This run uses the ASAP7 PDK with modified .lib files. The gates' delay, capacitance and power values were changed, so the results differ from those of the original ASAP7. The other PDK files (.lef, .gds, wire RC) are unchanged.

<file path="config.mk">
export PLATFORM = asap7
export DESIGN_NAME = crossbar_out_arbiter_flat
export DESIGN_NICKNAME = d
export VERILOG_FILES = /design/src/rtl/crossbar_out_arbiter_if.sv /design/src/rtl/crossbar_out_arbiter.sv /design/src/flat_wrapper.sv
export SDC_FILE = /design/constraint.sdc
export NUM_CORES = 1
export LEC_CHECK = 0
export BC_NLDM_LIB_FILES = /design/modified/asap7sc7p5t_AO_RVT_FF_nldm_211120.lib /design/modified/asap7sc7p5t_INVBUF_RVT_FF_nldm_220122.lib /design/modified/asap7sc7p5t_OA_RVT_FF_nldm_211120.lib /design/modified/asap7sc7p5t_SIMPLE_RVT_FF_nldm_211120.lib /design/modified/asap7sc7p5t_SEQ_RVT_FF_nldm_220123.lib
export BUFFER_PORTS_ARGS = -buffer_cell BUFx4_ASAP7_75t_R
export CELL_PAD_IN_SITES_DETAIL_PLACEMENT = 1
export CELL_PAD_IN_SITES_GLOBAL_PLACEMENT = 2
export CORE_AREA = 2.5 2.5 23.3 23.5
export CORNER = BC
export CTS_CLUSTER_SIZE = 40
export DETAILED_ROUTE_END_ITERATION = 8
export DIE_AREA = 0 0 25.8 26
export PLACE_DENSITY = 0.84
export SLEW_MARGIN = 5
export SYNTH_ARGS = -nofsm -noshare
export SYNTH_HDL_FRONTEND = slang
export SYNTH_SLANG_ARGS = --single-unit
</file>
<file path="constraint.sdc">
# times in ps, capacitances in fF
create_clock -name i_clk -period 1650 [get_ports i_clk]
set_input_delay 495 -clock i_clk [delete_from_list [all_inputs] [get_ports i_clk]]
set_output_delay 495 -clock i_clk [all_outputs]
set_load 0.5 [all_outputs]
</file>
<file path="src/rtl/crossbar_out_arbiter_if.sv">
// Bus bundle between the per-destination crossbar points and the egress arbiter.
// Carries the request/grant handshake, the P_NUM_IN packed AXI-Stream ingress
// lanes, the single AXI-Stream egress lane and the watchdog error pulse.
// master: the arbiter side. slave: the crossbar points plus the egress sink.
interface crossbar_out_arbiter_if #(
  parameter int unsigned P_NUM_IN = 8
);
  localparam int unsigned DATA_W = 64;
  localparam int unsigned KEEP_W = 8;

  logic [P_NUM_IN-1:0]        i_trans_req;
  logic [P_NUM_IN-1:0]        o_trans_grant;
  logic [P_NUM_IN-1:0]        s_axis_rx_tvalid;
  logic [DATA_W*P_NUM_IN-1:0] s_axis_rx_tdata;
  logic [P_NUM_IN-1:0]        s_axis_rx_tlast;
  logic [KEEP_W*P_NUM_IN-1:0] s_axis_rx_tkeep;
  logic [P_NUM_IN-1:0]        s_axis_rx_tuser;
  logic [P_NUM_IN-1:0]        s_axis_rx_tready;
  logic                       m_axis_tx_tvalid;
  logic [DATA_W-1:0]          m_axis_tx_tdata;
  logic                       m_axis_tx_tlast;
  logic [KEEP_W-1:0]          m_axis_tx_tkeep;
  logic                       m_axis_tx_tuser;
  logic                       m_axis_tx_tready;
  logic                       o_timeout_err;

  modport master (
    input  i_trans_req,
    output o_trans_grant,
    input  s_axis_rx_tvalid, s_axis_rx_tdata, s_axis_rx_tlast,
    input  s_axis_rx_tkeep, s_axis_rx_tuser,
    output s_axis_rx_tready,
    output m_axis_tx_tvalid, m_axis_tx_tdata, m_axis_tx_tlast,
    output m_axis_tx_tkeep, m_axis_tx_tuser,
    input  m_axis_tx_tready,
    output o_timeout_err
  );

  modport slave (
    output i_trans_req,
    input  o_trans_grant,
    output s_axis_rx_tvalid, s_axis_rx_tdata, s_axis_rx_tlast,
    output s_axis_rx_tkeep, s_axis_rx_tuser,
    input  s_axis_rx_tready,
    input  m_axis_tx_tvalid, m_axis_tx_tdata, m_axis_tx_tlast,
    input  m_axis_tx_tkeep, m_axis_tx_tuser,
    output m_axis_tx_tready,
    input  o_timeout_err
  );
endinterface

</file>
<file path="src/rtl/crossbar_out_arbiter.sv">
// Egress-side round-robin arbiter of the crossbar. Grants one crossbar point at
// a time, forwards its AXI-Stream packet to the egress port with zero latency
// and keeps the lock until the tlast beat handshakes or the first-beat
// watchdog expires.
// Ports:
//   i_clk, i_rst : clock, asynchronous active-high reset
//   bus (master) : request/grant, P_NUM_IN ingress lanes, egress lane,
//                  o_timeout_err pulse
module crossbar_out_arbiter #(
  parameter int unsigned P_NUM_IN  = 8,
  parameter logic [15:0] P_TIMEOUT = 16'd64
) (
  input  logic                    i_clk,
  input  logic                    i_rst,
  crossbar_out_arbiter_if.master  bus
);
  localparam int unsigned IDX_W  = (P_NUM_IN > 1) ? $clog2(P_NUM_IN) : 1;
  localparam int unsigned DATA_W = 64;
  localparam int unsigned KEEP_W = 8;
  localparam int unsigned WD_W   = 16;

  typedef enum logic [1:0] {S_IDLE, S_GRANT, S_WAIT, S_XFER} state_e;

  state_e            state_q, state_d;
  logic [IDX_W-1:0]  ptr_q, ptr_d;
  logic [IDX_W-1:0]  sel_q, sel_d;
  logic [WD_W-1:0]   wd_q, wd_d;

  logic              req_found;
  logic [IDX_W-1:0]  req_idx;
  logic [IDX_W-1:0]  scan_idx;
  int unsigned       scan_pos;
  logic              sel_valid;
  logic              sel_hs_last;

  // Round-robin search: first requester at or after ptr_q, wrapping.
  always_comb begin
    req_found = 1'b0;
    req_idx   = '0;
    scan_pos  = 0;
    scan_idx  = '0;
    for (int unsigned i = 0; i < P_NUM_IN; i++) begin
      scan_pos = 32'(ptr_q) + i;
      if (scan_pos >= P_NUM_IN) scan_pos = scan_pos - P_NUM_IN;
      scan_idx = IDX_W'(scan_pos);
      if (!req_found && bus.i_trans_req[scan_idx]) begin
        req_found = 1'b1;
        req_idx   = scan_idx;
      end
    end
  end

  // State, pointer, selection and watchdog registers.
  always_ff @(posedge i_clk or posedge i_rst) begin
    if (i_rst) begin
      state_q <= S_IDLE;
      ptr_q   <= '0;
      sel_q   <= '0;
      wd_q    <= '0;
    end else begin
      state_q <= state_d;
      ptr_q   <= ptr_d;
      sel_q   <= sel_d;
      wd_q    <= wd_d;
    end
  end

  // Next-state logic plus the zero-latency egress mux.
  always_comb begin
    state_d   = state_q;
    ptr_d     = ptr_q;
    sel_d     = sel_q;
    wd_d      = wd_q;

    bus.o_trans_grant    = '0;
    bus.o_timeout_err    = 1'b0;
    bus.s_axis_rx_tready = '0;
    bus.m_axis_tx_tvalid = 1'b0;
    bus.m_axis_tx_tdata  = '0;
    bus.m_axis_tx_tlast  = 1'b0;
    bus.m_axis_tx_tkeep  = '0;
    bus.m_axis_tx_tuser  = 1'b0;

    sel_valid   = bus.s_axis_rx_tvalid[sel_q];
    sel_hs_last = sel_valid & bus.m_axis_tx_tready & bus.s_axis_rx_tlast[sel_q];

    // The locked point owns the egress lane only while a packet may be in flight.
    if (state_q == S_WAIT || state_q == S_XFER) begin
      bus.m_axis_tx_tvalid        = sel_valid;
      bus.m_axis_tx_tdata         = bus.s_axis_rx_tdata[32'(sel_q) * DATA_W +: DATA_W];
      bus.m_axis_tx_tlast         = bus.s_axis_rx_tlast[sel_q];
      bus.m_axis_tx_tkeep         = bus.s_axis_rx_tkeep[32'(sel_q) * KEEP_W +: KEEP_W];
      bus.m_axis_tx_tuser         = bus.s_axis_rx_tuser[sel_q];
      bus.s_axis_rx_tready[sel_q] = bus.m_axis_tx_tready;
    end

    case (state_q)
      S_IDLE: begin
        if (req_found) begin
          sel_d   = req_idx;
          ptr_d   = (32'(req_idx) == P_NUM_IN - 1) ? '0 : req_idx + IDX_W'(1);
          state_d = S_GRANT;
        end
      end
      S_GRANT: begin
        bus.o_trans_grant[sel_q] = 1'b1;
        wd_d    = '0;
        state_d = S_WAIT;
      end
      S_WAIT: begin
        // A single-beat packet completes here and skips XFER.
        if (sel_valid) begin
          state_d = sel_hs_last ? S_IDLE : S_XFER;
        end else if (wd_q == P_TIMEOUT - 16'd1) begin
          bus.o_timeout_err = 1'b1;
          state_d           = S_IDLE;
        end else if (wd_q != {WD_W{1'b1}}) begin
          wd_d = wd_q + WD_W'(1);
        end
      end
      S_XFER: begin
        if (sel_hs_last) state_d = S_IDLE;
      end
      default: state_d = S_IDLE;
    endcase
  end
endmodule

</file>
<file path="src/flat_wrapper.sv">
// flat-port wrapper written by rule: the top's interface ports become plain ports
module crossbar_out_arbiter_flat 
#(
  parameter int unsigned P_NUM_IN  = 8,
  parameter logic [15:0] P_TIMEOUT = 16'd64
)
  (i_clk, i_rst, bus_i_trans_req, bus_o_trans_grant, bus_s_axis_rx_tvalid, bus_s_axis_rx_tdata, bus_s_axis_rx_tlast, bus_s_axis_rx_tkeep, bus_s_axis_rx_tuser, bus_s_axis_rx_tready, bus_m_axis_tx_tvalid, bus_m_axis_tx_tdata, bus_m_axis_tx_tlast, bus_m_axis_tx_tkeep, bus_m_axis_tx_tuser, bus_m_axis_tx_tready, bus_o_timeout_err);
  crossbar_out_arbiter_if #(.P_NUM_IN(P_NUM_IN)) bus_i ();
  input  logic i_clk;
  input  logic i_rst;
  input wire logic [$bits(bus_i.i_trans_req)-1:0] bus_i_trans_req;
  output wire logic [$bits(bus_i.o_trans_grant)-1:0] bus_o_trans_grant;
  input wire logic [$bits(bus_i.s_axis_rx_tvalid)-1:0] bus_s_axis_rx_tvalid;
  input wire logic [$bits(bus_i.s_axis_rx_tdata)-1:0] bus_s_axis_rx_tdata;
  input wire logic [$bits(bus_i.s_axis_rx_tlast)-1:0] bus_s_axis_rx_tlast;
  input wire logic [$bits(bus_i.s_axis_rx_tkeep)-1:0] bus_s_axis_rx_tkeep;
  input wire logic [$bits(bus_i.s_axis_rx_tuser)-1:0] bus_s_axis_rx_tuser;
  output wire logic [$bits(bus_i.s_axis_rx_tready)-1:0] bus_s_axis_rx_tready;
  output wire logic [$bits(bus_i.m_axis_tx_tvalid)-1:0] bus_m_axis_tx_tvalid;
  output wire logic [$bits(bus_i.m_axis_tx_tdata)-1:0] bus_m_axis_tx_tdata;
  output wire logic [$bits(bus_i.m_axis_tx_tlast)-1:0] bus_m_axis_tx_tlast;
  output wire logic [$bits(bus_i.m_axis_tx_tkeep)-1:0] bus_m_axis_tx_tkeep;
  output wire logic [$bits(bus_i.m_axis_tx_tuser)-1:0] bus_m_axis_tx_tuser;
  input wire logic [$bits(bus_i.m_axis_tx_tready)-1:0] bus_m_axis_tx_tready;
  output wire logic [$bits(bus_i.o_timeout_err)-1:0] bus_o_timeout_err;
  assign bus_i.i_trans_req = bus_i_trans_req;
  assign bus_o_trans_grant = bus_i.o_trans_grant;
  assign bus_i.s_axis_rx_tvalid = bus_s_axis_rx_tvalid;
  assign bus_i.s_axis_rx_tdata = bus_s_axis_rx_tdata;
  assign bus_i.s_axis_rx_tlast = bus_s_axis_rx_tlast;
  assign bus_i.s_axis_rx_tkeep = bus_s_axis_rx_tkeep;
  assign bus_i.s_axis_rx_tuser = bus_s_axis_rx_tuser;
  assign bus_s_axis_rx_tready = bus_i.s_axis_rx_tready;
  assign bus_m_axis_tx_tvalid = bus_i.m_axis_tx_tvalid;
  assign bus_m_axis_tx_tdata = bus_i.m_axis_tx_tdata;
  assign bus_m_axis_tx_tlast = bus_i.m_axis_tx_tlast;
  assign bus_m_axis_tx_tkeep = bus_i.m_axis_tx_tkeep;
  assign bus_m_axis_tx_tuser = bus_i.m_axis_tx_tuser;
  assign bus_i.m_axis_tx_tready = bus_m_axis_tx_tready;
  assign bus_o_timeout_err = bus_i.o_timeout_err;
  crossbar_out_arbiter #(.P_NUM_IN(P_NUM_IN), .P_TIMEOUT(P_TIMEOUT)) u_core (.i_clk(i_clk), .i_rst(i_rst), .bus(bus_i));
endmodule
</file>
<file path="asap7_excerpts/config.mk">
# Excerpt of asap7/config.mk
# A value set with ?= is a default, which the design's own settings replace.
export DONT_USE_CELLS          = *x1p*_ASAP7* *xp*_ASAP7*
export DONT_USE_CELLS          += SDF* ICG*
export IO_PLACER_H             ?= M4
export IO_PLACER_V             ?= M5
export MIN_ROUTING_LAYER       ?= M2
export MIN_CLK_ROUTING_LAYER   ?= M4
export MAX_ROUTING_LAYER       ?= M7
</file>
<file path="asap7_excerpts/tech.lef">
# Excerpt of asap7/lef/asap7_tech_1x_201209.lef
LAYER M1
  TYPE ROUTING ;
  DIRECTION VERTICAL ;
  PITCH 0.036 ;
  WIDTH 0.018 ;
END M1
LAYER M2
  TYPE ROUTING ;
  DIRECTION HORIZONTAL ;
  WIDTH 0.018 ;
  PITCH 0.045 0.036 ;
END M2
LAYER M3
  TYPE ROUTING ;
  DIRECTION VERTICAL ;
  PITCH 0.036 ;
  WIDTH 0.018 ;
END M3
LAYER M4
  TYPE ROUTING ;
  DIRECTION HORIZONTAL ;
  PITCH 0.048 ;
  WIDTH 0.024 ;
END M4
LAYER M5
  TYPE ROUTING ;
  DIRECTION VERTICAL ;
  PITCH 0.048 ;
  WIDTH 0.024 ;
END M5
LAYER M6
  TYPE ROUTING ;
  DIRECTION HORIZONTAL ;
  PITCH 0.064 ;
  WIDTH 0.032 ;
END M6
LAYER M7
  TYPE ROUTING ;
  DIRECTION VERTICAL ;
  PITCH 0.064 ;
  WIDTH 0.032 ;
  TYPE ROUTING ;
  DIRECTION VERTICAL ;
END M7
# Excerpt of asap7/lef/asap7sc7p5t_28_R_1x_220121a.lef
SITE asap7sc7p5t
  CLASS CORE ;
  SIZE 0.054 BY 0.270 ;
END asap7sc7p5t
</file>
<file path="asap7_excerpts/setRC.tcl">
# Excerpt of asap7/setRC.tcl
# Resistance in kohm and capacitance in fF, per um of wire. Final timing uses extracted values instead.
set_layer_rc -layer M2 -resistance 4.62311E-02 -capacitance 1.84542E-01
set_layer_rc -layer M3 -resistance 3.63251E-02 -capacitance 1.53955E-01
set_layer_rc -layer M4 -resistance 2.03083E-02 -capacitance 1.89434E-01
set_layer_rc -layer M5 -resistance 1.93005E-02 -capacitance 1.71593E-01
set_layer_rc -layer M6 -resistance 1.18619E-02 -capacitance 1.76146E-01
set_layer_rc -layer M7 -resistance 1.25311E-02 -capacitance 1.47030E-01
set_wire_rc -signal -resistance 3.23151E-02 -capacitance 1.73323E-01
set_wire_rc -clock -resistance 5.13971E-02 -capacitance 1.44549E-01
</file>
<file path="asap7_excerpts/modified/cells.lib">
/* modified .lib: these are not the original PDK's values */
/* An excerpt, not the whole library; the values are the modified ones that the flow read. It holds,
   for a selection of cell families, the type with the most total area after synthesis of run 1.
   Some cells of the worst setup path after synthesis of run 1 are included. Some of that path's
   arcs have their delay table, with only the index points near the path's slews and loads. Where
   several tables fit an arc's edges, the slowest sets its delay; tables that set no delay on this
   path are left out. Further tables are examples, with their first few index points only. All files
   have the units and conditions of the first. Everything else is left out. */
/* /design/modified/asap7sc7p5t_AO_RVT_FF_nldm_211120.lib (modified) */
library (asap7sc7p5t_AO_RVT_FF_nldm_211120) {
  delay_model : table_lookup;
  capacitive_load_unit (1,ff);
  leakage_power_unit : "1pW";
  time_unit : "1ps";
  voltage_unit : "1V";
  input_threshold_pct_fall : 50;
  input_threshold_pct_rise : 50;
  nom_voltage : 0.77;
  output_threshold_pct_fall : 50;
  output_threshold_pct_rise : 50;
  slew_lower_threshold_pct_fall : 10;
  slew_lower_threshold_pct_rise : 10;
  slew_upper_threshold_pct_fall : 90;
  slew_upper_threshold_pct_rise : 90;
  lu_table_template (delay_template_7x7_x1) {
    variable_1 : input_net_transition;
    variable_2 : total_output_net_capacitance;
  }
  power_lut_template (power_template_7x7_x1) {
    variable_1 : input_transition_time;
    variable_2 : total_output_net_capacitance;
  }
  cell (AO221x1_ASAP7_75t_R) {
    area : 0.1458;
    leakage_power () {
      value : 198.743;
    }
    pin (Y) {
      direction : output;
      function : "(A1 * A2) + (B1 * B2) + (C)";
      internal_power () {
        related_pin : "C";
        when : "(!A1 * !A2 * !B1 * !B2)";
        rise_power (power_template_7x7_x1) {
          index_1 ("5, 10, 20");
          index_2 ("0.72, 1.44");
          values ( \
            "0.101576, 0.105645", \
            "0.098596, 0.102475", \
            "0.0954931, 0.0972249" \
          );
        }
      }
    }
    pin (A1) {
      direction : input;
      capacitance : 0.524398;
      rise_capacitance : 0.51688;
      fall_capacitance : 0.524398;
    }
    pin (A2) {
      direction : input;
      capacitance : 0.490212;
      rise_capacitance : 0.487368;
      fall_capacitance : 0.490212;
    }
    pin (B1) {
      direction : input;
      capacitance : 0.570435;
      rise_capacitance : 0.570421;
      fall_capacitance : 0.570435;
    }
    pin (B2) {
      direction : input;
      capacitance : 0.537586;
      rise_capacitance : 0.537586;
      fall_capacitance : 0.532511;
    }
    pin (C) {
      direction : input;
      capacitance : 0.534412;
      rise_capacitance : 0.526688;
      fall_capacitance : 0.534412;
    }
  }
  cell (AOI22x1_ASAP7_75t_R) {
    area : 0.1458;
    pin (Y) {
      direction : output;
      function : "(!A1 * !B1) + (!A1 * !B2) + (!A2 * !B1) + (!A2 * !B2)";
      timing () {
        related_pin : "B2";
        timing_sense : negative_unate;
        timing_type : combinational;
        when : "(!A1 * A2 * B1)";
        cell_rise (delay_template_7x7_x1) {
          index_1 ("5, 10");
          index_2 ("0.72, 1.44");
          values ( \
            "16.7647, 20.4172", \
            "18.9121, 22.583" \
          );
        }
      }
    }
    pin (A1) {
      direction : input;
      capacitance : 1.19891;
      rise_capacitance : 1.19891;
      fall_capacitance : 1.18192;
    }
    pin (A2) {
      direction : input;
      capacitance : 1.33496;
      rise_capacitance : 1.33496;
      fall_capacitance : 1.33453;
    }
    pin (B1) {
      direction : input;
      capacitance : 1.10319;
      rise_capacitance : 1.10246;
      fall_capacitance : 1.10319;
    }
    pin (B2) {
      direction : input;
      capacitance : 1.24856;
      rise_capacitance : 1.23395;
      fall_capacitance : 1.24856;
    }
  }
}
/* /design/modified/asap7sc7p5t_INVBUF_RVT_FF_nldm_220122.lib (modified) */
library (asap7sc7p5t_INVBUF_RVT_FF_nldm_211120) {
  lu_table_template (delay_template_7x7_x1) {
    variable_1 : input_net_transition;
    variable_2 : total_output_net_capacitance;
  }
  cell (BUFx2_ASAP7_75t_R) {
    area : 0.0729;
    leakage_power () {
      value : 143.515;
    }
    pin (Y) {
      direction : output;
      function : "A";
      timing () {
        related_pin : "A";
        timing_sense : positive_unate;
        timing_type : combinational;
        cell_rise (delay_template_7x7_x1) {
          index_1 ("5, 10, 20");
          index_2 ("1.44, 2.88, 5.76");
          values ( \
            "14.1163, 16.6604, 21.1716", \
            "15.8125, 18.3501, 22.8641", \
            "18.8185, 21.3402, 25.8427" \
          );
        }
      }
    }
    pin (A) {
      direction : input;
      capacitance : 0.55396;
      rise_capacitance : 0.55396;
      fall_capacitance : 0.553638;
    }
  }
  cell (INVx1_ASAP7_75t_R) {
    area : 0.04374;
    leakage_power () {
      value : 42.0749;
    }
    pin (Y) {
      direction : output;
      function : "!A";
      timing () {
        related_pin : "A";
        timing_sense : negative_unate;
        timing_type : combinational;
        cell_rise (delay_template_7x7_x1) {
          index_1 ("5, 10");
          index_2 ("0.72, 1.44");
          values ( \
            "5.81731, 8.02926", \
            "7.47277, 9.91282" \
          );
        }
      }
    }
    pin (A) {
      direction : input;
      capacitance : 0.752088;
      rise_capacitance : 0.752046;
      fall_capacitance : 0.752088;
    }
  }
}
/* /design/modified/asap7sc7p5t_OA_RVT_FF_nldm_211120.lib (modified) */
library (asap7sc7p5t_OA_RVT_FF_nldm_211120) {
  lu_table_template (delay_template_7x7_x1) {
    variable_1 : input_net_transition;
    variable_2 : total_output_net_capacitance;
  }
  power_lut_template (power_template_7x7_x1) {
    variable_1 : input_transition_time;
    variable_2 : total_output_net_capacitance;
  }
  cell (OA21x2_ASAP7_75t_R) {
    area : 0.10206;
    leakage_power () {
      value : 198.9;
    }
    pin (Y) {
      direction : output;
      function : "(A1 * B) + (A2 * B)";
      timing () {
        related_pin : "A1";
        timing_sense : positive_unate;
        timing_type : combinational;
        cell_rise (delay_template_7x7_x1) {
          index_1 ("5, 10");
          index_2 ("1.44, 2.88, 5.76");
          values ( \
            "29.8244, 34.6499, 42.9157", \
            "32.6112, 37.4379, 45.6972" \
          );
        }
      }
      internal_power () {
        related_pin : "B";
        when : "(!A1 * A2)";
        rise_power (power_template_7x7_x1) {
          index_1 ("5, 10, 20");
          index_2 ("1.44, 2.88");
          values ( \
            "0.212256, 0.222079", \
            "0.206488, 0.215659", \
            "0.201839, 0.208402" \
          );
        }
      }
    }
    pin (A1) {
      direction : input;
      capacitance : 0.748212;
      rise_capacitance : 0.738245;
      fall_capacitance : 0.748212;
    }
    pin (A2) {
      direction : input;
      capacitance : 0.784673;
      rise_capacitance : 0.784673;
      fall_capacitance : 0.784589;
    }
    pin (B) {
      direction : input;
      capacitance : 0.769948;
      rise_capacitance : 0.769948;
      fall_capacitance : 0.761395;
    }
  }
}
/* /design/modified/asap7sc7p5t_SIMPLE_RVT_FF_nldm_211120.lib (modified) */
library (asap7sc7p5t_SIMPLE_RVT_FF_nldm_250407) {
  lu_table_template (delay_template_7x7) {
    variable_1 : input_net_transition;
    variable_2 : total_output_net_capacitance;
  }
  cell (AND2x2_ASAP7_75t_R) {
    area : 0.08748;
    cell_leakage_power : 216.593;
    leakage_power () {
      value : 216.593;
    }
    pin (Y) {
      direction : output;
      function : "(A * B)";
    }
    pin (A) {
      direction : input;
      capacitance : 0.559872;
      rise_capacitance : 0.559872;
      fall_capacitance : 0.548694;
    }
    pin (B) {
      direction : input;
      capacitance : 0.571241;
      rise_capacitance : 0.570378;
      fall_capacitance : 0.571241;
    }
  }
  cell (AND3x1_ASAP7_75t_R) {
    area : 0.08748;
    pin (Y) {
      direction : output;
      function : "(A * B * C)";
      timing () {
        related_pin : "C";
        timing_sense : positive_unate;
        timing_type : combinational;
        cell_rise (delay_template_7x7) {
          index_1 ("20, 40, 80");
          index_2 ("0.72, 1.44");
          values ( \
            "35.5349, 40.4137", \
            "38.7645, 43.7797", \
            "43.7664, 48.9125" \
          );
        }
      }
    }
    pin (A) {
      direction : input;
      capacitance : 0.646789;
      rise_capacitance : 0.645898;
      fall_capacitance : 0.646789;
    }
    pin (B) {
      direction : input;
      capacitance : 0.606323;
      rise_capacitance : 0.606323;
      fall_capacitance : 0.595263;
    }
    pin (C) {
      direction : input;
      capacitance : 0.638963;
      rise_capacitance : 0.638963;
      fall_capacitance : 0.627143;
    }
  }
  cell (AND4x1_ASAP7_75t_R) {
    area : 0.10206;
    pin (Y) {
      direction : output;
      function : "(A * B * C * D)";
      timing () {
        related_pin : "A";
        timing_sense : positive_unate;
        timing_type : combinational;
        cell_rise (delay_template_7x7) {
          index_1 ("20, 40");
          index_2 ("2.88, 5.76, 11.52");
          values ( \
            "56.9802, 72.705, 101.757", \
            "64.4191, 80.4051, 109.582" \
          );
        }
      }
    }
    pin (A) {
      direction : input;
      capacitance : 0.651014;
      rise_capacitance : 0.649824;
      fall_capacitance : 0.651014;
    }
    pin (B) {
      direction : input;
      capacitance : 0.60772;
      rise_capacitance : 0.60772;
      fall_capacitance : 0.597283;
    }
    pin (C) {
      direction : input;
      capacitance : 0.60599;
      rise_capacitance : 0.60599;
      fall_capacitance : 0.594626;
    }
    pin (D) {
      direction : input;
      capacitance : 0.623755;
      rise_capacitance : 0.623755;
      fall_capacitance : 0.61167;
    }
  }
  cell (NAND2x1_ASAP7_75t_R) {
    area : 0.08748;
    cell_leakage_power : 94.1994;
    leakage_power () {
      value : 94.1994;
    }
    pin (Y) {
      direction : output;
      function : "(!A) + (!B)";
      timing () {
        related_pin : "A";
        timing_sense : negative_unate;
        timing_type : combinational;
        cell_rise (delay_template_7x7) {
          index_1 ("5, 10");
          index_2 ("0.72, 1.44");
          values ( \
            "14.114, 17.7581", \
            "17.097, 20.7629" \
          );
        }
      }
    }
    pin (A) {
      direction : input;
      capacitance : 1.21925;
      rise_capacitance : 1.21925;
      fall_capacitance : 1.1812;
    }
    pin (B) {
      direction : input;
      capacitance : 1.22102;
      rise_capacitance : 1.2192;
      fall_capacitance : 1.22102;
    }
  }
  cell (NOR2x1_ASAP7_75t_R) {
    area : 0.08748;
    cell_leakage_power : 60.5522;
    leakage_power () {
      value : 60.5522;
    }
    pin (Y) {
      direction : output;
      function : "(!A * !B)";
      timing () {
        related_pin : "A";
        timing_sense : negative_unate;
        timing_type : combinational;
        cell_rise (delay_template_7x7) {
          index_1 ("5, 10");
          index_2 ("0.72, 1.44");
          values ( \
            "10.228, 13.0756", \
            "12.0652, 15.0037" \
          );
        }
      }
    }
    pin (A) {
      direction : input;
      capacitance : 1.10033;
      rise_capacitance : 1.06328;
      fall_capacitance : 1.10033;
    }
    pin (B) {
      direction : input;
      capacitance : 1.11523;
      rise_capacitance : 1.11523;
      fall_capacitance : 1.11325;
    }
  }
  cell (OR3x1_ASAP7_75t_R) {
    area : 0.08748;
    cell_leakage_power : 192.21;
    leakage_power () {
      value : 192.21;
    }
    pin (Y) {
      direction : output;
      function : "(A) + (B) + (C)";
      timing () {
        related_pin : "A";
        timing_sense : positive_unate;
        timing_type : combinational;
        cell_rise (delay_template_7x7) {
          index_1 ("5, 10");
          index_2 ("0.72, 1.44");
          values ( \
            "18.5731, 22.4429", \
            "21.1895, 25.0642" \
          );
        }
      }
    }
    pin (A) {
      direction : input;
      capacitance : 0.607936;
      rise_capacitance : 0.607936;
      fall_capacitance : 0.606794;
    }
    pin (B) {
      direction : input;
      capacitance : 0.570264;
      rise_capacitance : 0.559358;
      fall_capacitance : 0.570264;
    }
    pin (C) {
      direction : input;
      capacitance : 0.601029;
      rise_capacitance : 0.588842;
      fall_capacitance : 0.601029;
    }
  }
  cell (TIEHIx1_ASAP7_75t_R) {
    area : 0.04374;
    cell_leakage_power : 1.70375;
    leakage_power () {
      value : 1.70375;
    }
    pin (H) {
      direction : output;
      function : "1";
    }
  }
  cell (XNOR2x2_ASAP7_75t_R) {
    area : 0.16038;
    cell_leakage_power : 330.341;
    leakage_power () {
      value : 330.341;
    }
    pin (Y) {
      direction : output;
      function : "(A * B) + (!A * !B)";
      timing () {
        related_pin : "A";
        timing_sense : non_unate;
        timing_type : combinational;
        cell_rise (delay_template_7x7) {
          index_1 ("5, 10, 20");
          index_2 ("1.44, 2.88, 5.76");
          values ( \
            "39.3971, 43.7051, 51.4396", \
            "41.5923, 45.9106, 53.6374", \
            "45.4345, 49.7473, 57.494" \
          );
        }
      }
    }
    pin (A) {
      direction : input;
      capacitance : 1.0606;
      rise_capacitance : 1.05431;
      fall_capacitance : 1.0606;
    }
    pin (B) {
      direction : input;
      capacitance : 0.994053;
      rise_capacitance : 0.994053;
      fall_capacitance : 0.899853;
    }
  }
}
/* /design/modified/asap7sc7p5t_SEQ_RVT_FF_nldm_220123.lib (modified) */
library (asap7sc7p5t_SEQ_RVT_FF_nldm_220123) {
  lu_table_template (delay_template_7x7) {
    variable_1 : input_net_transition;
    variable_2 : total_output_net_capacitance;
  }
  power_lut_template (passive_power_template_7x1) {
    variable_1 : input_transition_time;
  }
  cell (DFFASRHQNx1_ASAP7_75t_R) {
    area : 0.37908;
    leakage_power () {
      value : 276.473;
    }
    pin (QN) {
      direction : output;
      function : "IQN";
      timing () {
        related_pin : "CLK";
        timing_sense : non_unate;
        timing_type : rising_edge;
        cell_rise (delay_template_7x7) {
          index_1 ("5, 10");
          index_2 ("0.72, 1.44");
          values ( \
            "41.7466, 45.7377", \
            "43.4587, 47.4611" \
          );
        }
      }
    }
    pin (CLK) {
      direction : input;
      capacitance : 0.699381;
      rise_capacitance : 0.699381;
      fall_capacitance : 0.699112;
      internal_power () {
        when : "(!D * !RESETN * !SETN * !QN)";
        rise_power (passive_power_template_7x1) {
          index_1 ("5, 10");
          values ( \
            "0.37464, 0.369219" \
          );
        }
      }
    }
    pin (D) {
      direction : input;
      capacitance : 0.866566;
      rise_capacitance : 0.866566;
      fall_capacitance : 0.86251;
    }
    pin (RESETN) {
      direction : input;
      capacitance : 1.11604;
      rise_capacitance : 1.11604;
      fall_capacitance : 1.11242;
    }
    pin (SETN) {
      direction : input;
      capacitance : 1.6186;
      rise_capacitance : 1.61533;
      fall_capacitance : 1.6186;
    }
    ff (IQN,IQNN) {
      clear : "!SETN";
      clocked_on : "CLK";
      next_state : "!D";
      preset : "!RESETN";
    }
  }
}
</file>
Results with the modified .lib:
-- Cells and area after synthesis of run 1, for the excerpt's cell types
- cells by type (cell type ; number ; area of all instances (um^2)):
    AO221x1 ; 148 ; 21.578
    OA21x2 ; 98 ; 10.002
    DFFASRHQNx1 ; 24 ; 9.098
    BUFx2 ; 80 ; 5.832
    AND2x2 ; 27 ; 2.362
    NAND2x1 ; 23 ; 2.012
    OR3x1 ; 15 ; 1.312
    NOR2x1 ; 14 ; 1.225
    AND3x1 ; 12 ; 1.050
    INVx1 ; 23 ; 1.006
    XNOR2x2 ; 6 ; 0.962
    AOI22x1 ; 5 ; 0.729
    AND4x1 ; 6 ; 0.612
    TIEHIx1 ; 1 ; 0.044
    other types (28) ; 251 ; 31.347
    all cells ; 733 ; 89.171

-- Worst setup path after synthesis of run 1, arc by arc
No wires, ideal clock.
- path type: input -> output
- arrival at the input port: 495.0 ps
- arcs (cell type ; arc ; edges ; input transition (ps) ; fanout ; output load (fF) ; arc delay (ps) ; arrival at the output (ps)):
    AOI22x1 ; B2 to Y ; fall to rise ; 0.0 ; 1 ; 0.65 ; 14.3 ; 509.3
    AND4x1 ; A to Y ; rise to rise ; 32.5 ; 5 ; 4.10 ; 68.4 ; 577.6
    AND3x1 ; C to Y ; rise to rise ; 56.7 ; 1 ; 0.50 ; 39.3 ; 616.9
- arrival: 616.9 ps
- data required time: 1155.0 ps
- slack: 538.1 ps

Results with the modified .lib:
==> flow_summary.rst, run 1 <==
.. list-table::
   :header-rows: 1

   * - Metric
     - Value
   * - Maximum buffer depth of the clock tree
     - 2
   * - Area share of xor/xnor cells in the synthesized design
     - 1.44%
   * - Post-synth top flop
     - DFFASRHQNx1
   * - Placed insts
     - 1536
   * - Clock buffers created by TritonCTS
     - 3
   * - Pin count of the biggest net entering global routing
     - 78
   * - Worst hold slack across all endpoints
     - 59.6 ps
   * - Clock network latency to the later pin of the worst-skew pair
     - 48 ps
   * - Wire length on M4
     - 1.67 mm
   * - Most repeated cell in the gate-level netlist after synthesis
     - AO22x1
   * - Area Overhead vs Synth
     - 80.9%
   * - GR Overflow Total
     - 0
   * - Setup violators final
     - 0
   * - RSZ-0062 raised after global routing
     - no
   * - Setup slack of the critical path after layout
     - 461 ps
   * - Count of nets left with antenna violations after detail routing
     - 0
   * - Die footprint
     - 671 um2
   * - Maximum clock frequency
     - 841 MHz
   * - Overall die width
     - 25.8 um
   * - Average wire per cell in the routed design
     - 5.15 um
   * - Number of maximum-capacitance violations
     - 0
   * - RD Place Congestion
     - 0.608
   * - Height of the chip
     - 26 um
   * - Final Hold Fails
     - 0
   * - Number of diodes
     - 0
   * - Clk_skew
     - 4.44 ps
   * - Crit-path max FO
     - 5
   * - DRC violation total after the first TritonRoute iteration
     - 555
   * - Post-detail-place hpwl
     - 6.78 mm
   * - Leak pwr
     - 189 nW
   * - Final period utilization
     - 72.1%
   * - Top-area cell type share of the netlist area
     - 24.2%
   * - Tot Pwr
     - 636 uW
   * - DRC violations left
     - 0
   * - Area of all placed cells without fillers
     - 161 um2
   * - Core utilization of the finished layout
     - 37.4%
   * - Count of boundary I/O pins
     - 703
   * - Cell count after synthesis
     - 733
   * - TNS Setup
     - 0 ps
   * - 1st-pass router iterations
     - 4
   * - Total routing usage reported by global routing
     - 13.2%
   * - Power Dens Cells
     - 3940 nW/um2
   * - Largest voltage drop on the vdd net
     - 1.09 mV
   * - Count of buffers added by post-CTS timing repair for setup
     - 0
   * - Wl on M2
     - 2.52 mm
   * - Final cell count without fillers
     - 1540
   * - CTS tree
     - done
   * - Post-synth design cell area
     - 89.2 um2
   * - Worst Path Required
     - 1155 ps
   * - First-pass GRT wire length
     - 10.2 mm
   * - Synthesized area per cell
     - 0.122 um2
   * - Final-stage net count
     - 1998
   * - PostCTS Resize Cnt
     - 0
   * - Uppermost metal layer occupied by signal nets
     - M6
   * - Vias per cell
     - 8.47
   * - Compound-gate portion of the synthesized area
     - 67.2%
   * - Layout cell share with drive strength beyond 1
     - 65.6%
   * - Via count of the first global-routing pass
     - 11600
   * - Input/output buffers
     - 702
   * - Distinct cell type count of the synthesized netlist
     - 42
   * - Number of synthesized register bits
     - 24
   * - Rel. slew slack
     - 20.7%
   * - Simple logic cell fraction of the synthesized area
     - 12.9%
   * - Worst min-delay path class
     - reg -> reg
   * - Commonest cells in the netlist
     - AO22x1, AO221x1, OA21x2
   * - Core area
     - 431 um2
   * - Final Critical Period
     - 1189 ps
   * - Number of hold-repair buffers added at the cts stage
     - 0
   * - Standard cell area after detailed placement
     - 161 um2
   * - Kind of end point of the critical path
     - output pin
   * - Main combinational cell family by area after synthesis
     - compound AO/OA/AOI/OAI gates
   * - Number of sinks on the clock net
     - 24
   * - Leading cell types by total area after synthesis
     - AO221x1, AO22x1, OA21x2
   * - Final Max Tran Viols
     - 0
   * - M3 routed wirelength
     - 2.91 mm
   * - Kind of critical path
     - in -> out
   * - Pre-CTS setup slack
     - 463 ps
   * - Effective utilization at floorplan
     - 20.7%
   * - Worst-path clk slew
     - 28 ps
   * - Worst slew pin tran
     - 254 ps
   * - Warning count from the yosys run
     - 1
   * - Leading area contributor after synthesis
     - AO221x1
   * - Arrival time reported for the critical path endpoint
     - 694 ps
   * - Clock tree root driver cell
     - BUFx4
   * - Proportion of register bits with asynchronous set or reset after synthesis
     - 100%
   * - Area share of fa/ha/maj cells after synthesis
     - 0%
   * - Wirelength, routed
     - 7.93 mm
   * - Count of H-tree levels built during CTS
     - 1
   * - Sort of element at the start of the critical path
     - primary input
   * - Share of synthesized area occupied by flip-flops and latches
     - 10.2%
   * - Placement row count
     - 77
   * - Vias
     - 13000
   * - Outcome
     - complete, no violations
-- flip-flops by register name (all words and copies together) (netlist names) --
name / count
u_core.state_q: 2
u_core.wd_q: 16
u_core.ptr_q: 3
u_core.sel_q: 3
-- power by group --
part           switching [mW]  leakage, nW  total (mW)  internal, mW
clock network         0.00925        0.461      0.0127       0.00348
logic                   0.266          185       0.580         0.313
registers              0.0158         3.79      0.0433        0.0276
total                   0.291          189       0.636         0.344
-- layout make-up --
class,count,area (um2)
clock inverters,1,0.0875
well taps,154,4.49
inverters,23,1.02
clock buffers,3,0.306
multi-input cells,601,72.9
repair buffers,710,72.3
fillers,2707,270
flip-flops and latches,24,9.10
tie cells,24,1.05
-- placed cells by master (no fill, tap or decap), types with 7 or more instances in the layout --
cell / count
DFFASRHQNx1: 24
AND2x2: 27
OAI21x1: 17
OR2x2: 7
OR3x1: 15
NAND2x1: 23
BUFx3: 8
NOR2x1: 14
AND3x2: 8
BUFx4: 705
AO21x2: 9
AO221x1: 148
AO21x1: 13
OA211x2: 17
TIEHIx1: 24
INVx1: 22
OA21x2: 98
AO22x1: 154
-- critical path: stages --
cell     delay, ps
BUFx4           18
AOI22x1         19
AND4x1          89
AND3x1          45
BUFx4           23
-- kinds of logic after synthesis --
| family | after synthesis |
|---|---|
| compound gates | 470 |
| simple gates | 123 |
| buf+inv | 107 |
| flops | 24 |
| xor+xnor | 8 |
| other cells | 1 |
-- layer usage --
layer / up-vias / GRT usage (%)
M5: 2 / 7.33
M1: 4388 / -
M6: 0 / 0.0357
M4: 411 / 12.9
M3: 1400 / 21.3
M2: 6848 / 24.8
M7: - / 0
-- final timing paths --
path	to	slack (ps)	depth (start not counted)	startpoint
max	bus_o_timeout_err	461	5	bus_s_axis_rx_tvalid[4]
min	u_core.wd_q[15]$_DFFE_PP0P_	60	1	u_core.wd_q[15]$_DFFE_PP0P_
max reg2reg	u_core.wd_q[12]$_DFFE_PP0P_	933	10	u_core.sel_q[0]$_DFFE_PP0P_
min reg2reg	u_core.wd_q[15]$_DFFE_PP0P_	60	1	u_core.wd_q[15]$_DFFE_PP0P_
max in group asynchronous	u_core.sel_q[2]$_DFFE_PP0P_	1109	2	i_rst
min in group asynchronous	u_core.state_q[1]$_DFFE_PP0P_	503	2	i_rst
No activity file was read; power rests on OpenSTA's default activity.
==> run 2: changes to the inputs <==
- CORE_AREA: 2.5 2.5 23.3 23.5 -> 2.5 2.5 23.8 24
- DIE_AREA: 0 0 25.8 26 -> 0 0 26.3 26.5
- PLACE_DENSITY: 0.84 -> 0.8
- clock period: 1650 -> 1160 ps (I/O delays scaled with it)
Results with the modified .lib:
==> run 2 against run 1 <==
- routed wire length rose by 0.25%
- global-route usage is 0.49 points lower
- via count is 0.96% higher
- hold slack worse by 0.61 ps
- die area is 3.9% higher
- sequential cell count unchanged
- core utilization down 1.3 points
- largest power group unchanged
- clock-buffer cell count stayed put
- clock skew rose by 0.72 ps
- register-to-register slack lost 510 ps
- first-iteration DRC count decreased by 17%
==> flow_summary.rst, run 2 (synthesis results as in run 1) <==
.. list-table::
   :header-rows: 1

   * - Metric
     - Value
   * - Top Registers
     - u_core.wd_q (16), u_core.ptr_q (3), u_core.sel_q (3)
   * - Worst slew pin tran
     - 273 ps (+19.7 ps)
   * - RSZ-0062 raised after global routing
     - no
   * - Clock Power Share
     - 1.9% (about the same)
   * - TNS Setup
     - 0 ps (unchanged)
   * - Design internal power
     - 488 uW (+42%)
   * - Top register by number of flip-flops
     - u_core.wd_q
   * - Final Hold Fails
     - 0 (unchanged)
   * - Logic gate share of total power
     - 92.0% (+0.8 points)
   * - Average wire per cell in the routed design
     - 5.15 um (about the same)
   * - Overall die width
     - 26.3 um (+1.9%)
   * - Power Dens Cells
     - 5590 nW/um2 (+42%)
   * - Rel. slew slack
     - 14.6% (-6.2 points)
   * - GR Overflow Total
     - 0 (unchanged)
   * - DRC violation total after the first TritonRoute iteration
     - 460 (-17%)
   * - Number of maximum-capacitance violations
     - 0 (unchanged)
   * - Worst-path clk slew
     - 29 ps (about the same)
   * - Crit-path max FO
     - 5 (unchanged)
   * - Count of boundary I/O pins
     - 703 (unchanged)
   * - RD Place Congestion
     - 0.619 (+1.9%)
   * - Maximum clock frequency
     - 1120 MHz
   * - Delay of the slowest cell on the worst path
     - 91 ps (about the same)
   * - Standard cell area after detailed placement
     - 161 um2 (about the same)
   * - Final Max Tran Viols
     - 0 (unchanged)
   * - Clock network latency to the later pin of the worst-skew pair
     - 49 ps (about the same)
   * - Leak pwr
     - 190 nW (about the same)
   * - Input/output buffers
     - 702 (unchanged)
   * - Arrival time reported for the critical path endpoint
     - 547 ps (-147 ps)
   * - Total routing usage reported by global routing
     - 12.8% (-0.49 points)
   * - Final period utilization
     - 77.1%
   * - Max stage delay cell, worst path
     - AND4x1
   * - Post-detail-place hpwl
     - 6.77 mm (-0.22%)
   * - Register-to-register setup slack
     - 422 ps (-512 ps)
   * - Vias
     - 13200 (+0.96%)
   * - Sort of element at the start of the critical path
     - primary input
   * - Core area
     - 447 um2 (+3.7%)
   * - Core utilization of the finished layout
     - 36.1% (-1.3 points)
   * - Area taken by flip-flops and latches
     - 9.10 um2 (unchanged)
   * - Clk_skew
     - 5.16 ps (+0.720 ps)
   * - Number of flip-flops in the largest register
     - 16 (unchanged)
   * - Area of all placed cells without fillers
     - 161 um2 (about the same)
   * - Final-stage net count
     - 1999 (+0.050%)
   * - Switching power of the nets
     - 413 uW (+42%)
   * - Fill cell instance count of the final layout
     - 2768 (+2.3%)
   * - Number of diodes
     - 0 (unchanged)
   * - Count of H-tree levels built during CTS
     - 1 (unchanged)
   * - Placement row count
     - 78 (+1.3%)
   * - 1st-pass router iterations
     - 5 (+1)
   * - Commonest cells after routing, fill and taps aside
     - BUFx4, AO22x1, AO221x1, OA21x2, AND2x2
   * - Number of sinks on the clock net
     - 24 (unchanged)
   * - Setup violators final
     - 0 (unchanged)
   * - Worst Path Required
     - 812 ps (-343 ps)
   * - Tot Pwr
     - 902 uW (+42%)
   * - PostCTS Resize Cnt
     - 0 (unchanged)
   * - Share of total power consumed by net switching
     - 45.8% (about the same)
   * - Area of the multi-input gates
     - 72.9 um2 (unchanged)
   * - CTS tree
     - done
   * - Clock buffers created by TritonCTS
     - 3 (unchanged)
   * - Ordered cell list for the critical path
     - BUFx4, AOI22x1, AND4x1, AND3x1, BUFx4
   * - First-pass GRT wire length
     - 10.2 mm (+0.23%)
   * - Area Overhead vs Synth
     - 81.1% (about the same)
   * - Vias per cell
     - 8.54 (+0.76%)
   * - Commonest non-fill, non-tap cell in the layout
     - BUFx4
   * - Outcome
     - complete, no violations
   * - Maximum buffer depth of the clock tree
     - 2 (unchanged)
   * - Worst min-delay path class
     - reg -> reg
   * - Effective utilization at floorplan
     - 20.0% (-0.73 points)
   * - Kind of critical path
     - in -> out
   * - Portion of total power attributed to sequential cells
     - 6.1% (-0.7 points)
   * - Kind of end point of the critical path
     - output pin
   * - Largest voltage drop on the vdd net
     - 1.49 mV (+37%)
   * - Most frequent cell on the critical path
     - BUFx4
   * - Clock tree root driver cell
     - BUFx4
   * - Height of the chip
     - 26.5 um (+1.9%)
   * - DRC violations left
     - 0 (unchanged)
   * - Count of buffers added by post-CTS timing repair for setup
     - 0 (unchanged)
   * - Die footprint
     - 697 um2 (+3.9%)
   * - Pin count of the biggest net entering global routing
     - 78 (unchanged)
   * - Wirelength, routed
     - 7.95 mm (+0.25%)
   * - Final Critical Period
     - 895 ps
   * - Number of hold-repair buffers added at the cts stage
     - 0 (unchanged)
   * - Layout cell share with drive strength beyond 1
     - 65.6% (about the same)
   * - Via count of the first global-routing pass
     - 11600 (-0.26%)
   * - Count of nets left with antenna violations after detail routing
     - 0 (unchanged)
## run 2: cell types whose count changed in the layout (fill, tap and decap cells not counted), sizes merged
cell  before  now
BUF      713  714
## run 2: final cells by class
cell class,instances,area share (%)
clock buffers,3,0.190
clock inverters,1,0.0361
inverters,23,0.632
multi-input cells,601,45.2
flip-flops and latches,24,5.63
well taps,156,2.82
tie cells,24,0.650
repair buffers,711,44.9
## run 2: path summary, 6_finish.rpt
| path | start | end | cells after the start |
|---|---|---|---|
| worst max-delay path | bus_s_axis_rx_tvalid[1] | bus_o_timeout_err | 5 |
| worst min-delay path | u_core.wd_q[15]$_DFFE_PP0P_ | u_core.wd_q[15]$_DFFE_PP0P_ | 1 |
| worst max register to register | u_core.sel_q[1]$_DFFE_PP0P_ | u_core.wd_q[6]$_DFFE_PP0P_ | 10 |
| worst min register to register | u_core.wd_q[15]$_DFFE_PP0P_ | u_core.wd_q[15]$_DFFE_PP0P_ | 1 |
| max in group asynchronous | i_rst | u_core.ptr_q[1]$_DFFE_PP0P_ | 2 |
| min in group asynchronous | i_rst | u_core.wd_q[7]$_DFFE_PP0P_ | 2 |
## run 2: worst max-delay path, delay by kind of cell
family,cells,cell delay [ps]
and+or+nand+nor,2,135
AOI/OAI and AO/OA,1,19
buffers and inverters,2,41
## run 2: layer usage
layer	vias to the layer above	global-route usage, %	routed length [um]	share of wire, %
M1	4390	-	-	-
M2	7069	24.3	2600	33
M3	1310	20.4	2940	37
M4	405	11.9	1570	20
M5	0	7.35	836	11
M6	0	0	0	0
M7	-	0	0	0
## run 2: per-stage QoR
stage	instances	setup slack (ps)	hold WS, ps
after floorplan	756	342	55.3
after global placement	1539	270	59.2
after detailed placement	1539	270	59.2
after CTS	1543	270	59.8
after global routing	1543	252	62.0
final	1543	265	59.0
## run 2: power by group through the flow
| stage | Combinational, mW | Clock [mW] | Sequential (mW) |
|---|---|---|---|
| 3_5_place_dp | 0.831 | 0 | 0.0558 |
| 3_3_place_gp | 0.829 | 0 | 0.0556 |
| 4_1_cts | 0.833 | 0.0177 | 0.0550 |
| 5_1_grt | 0.866 | 0.0183 | 0.0560 |
| 6_report | 0.829 | 0.0175 | 0.0550 |
| 2_1_floorplan | 0.550 | 0 | 0.0469 |
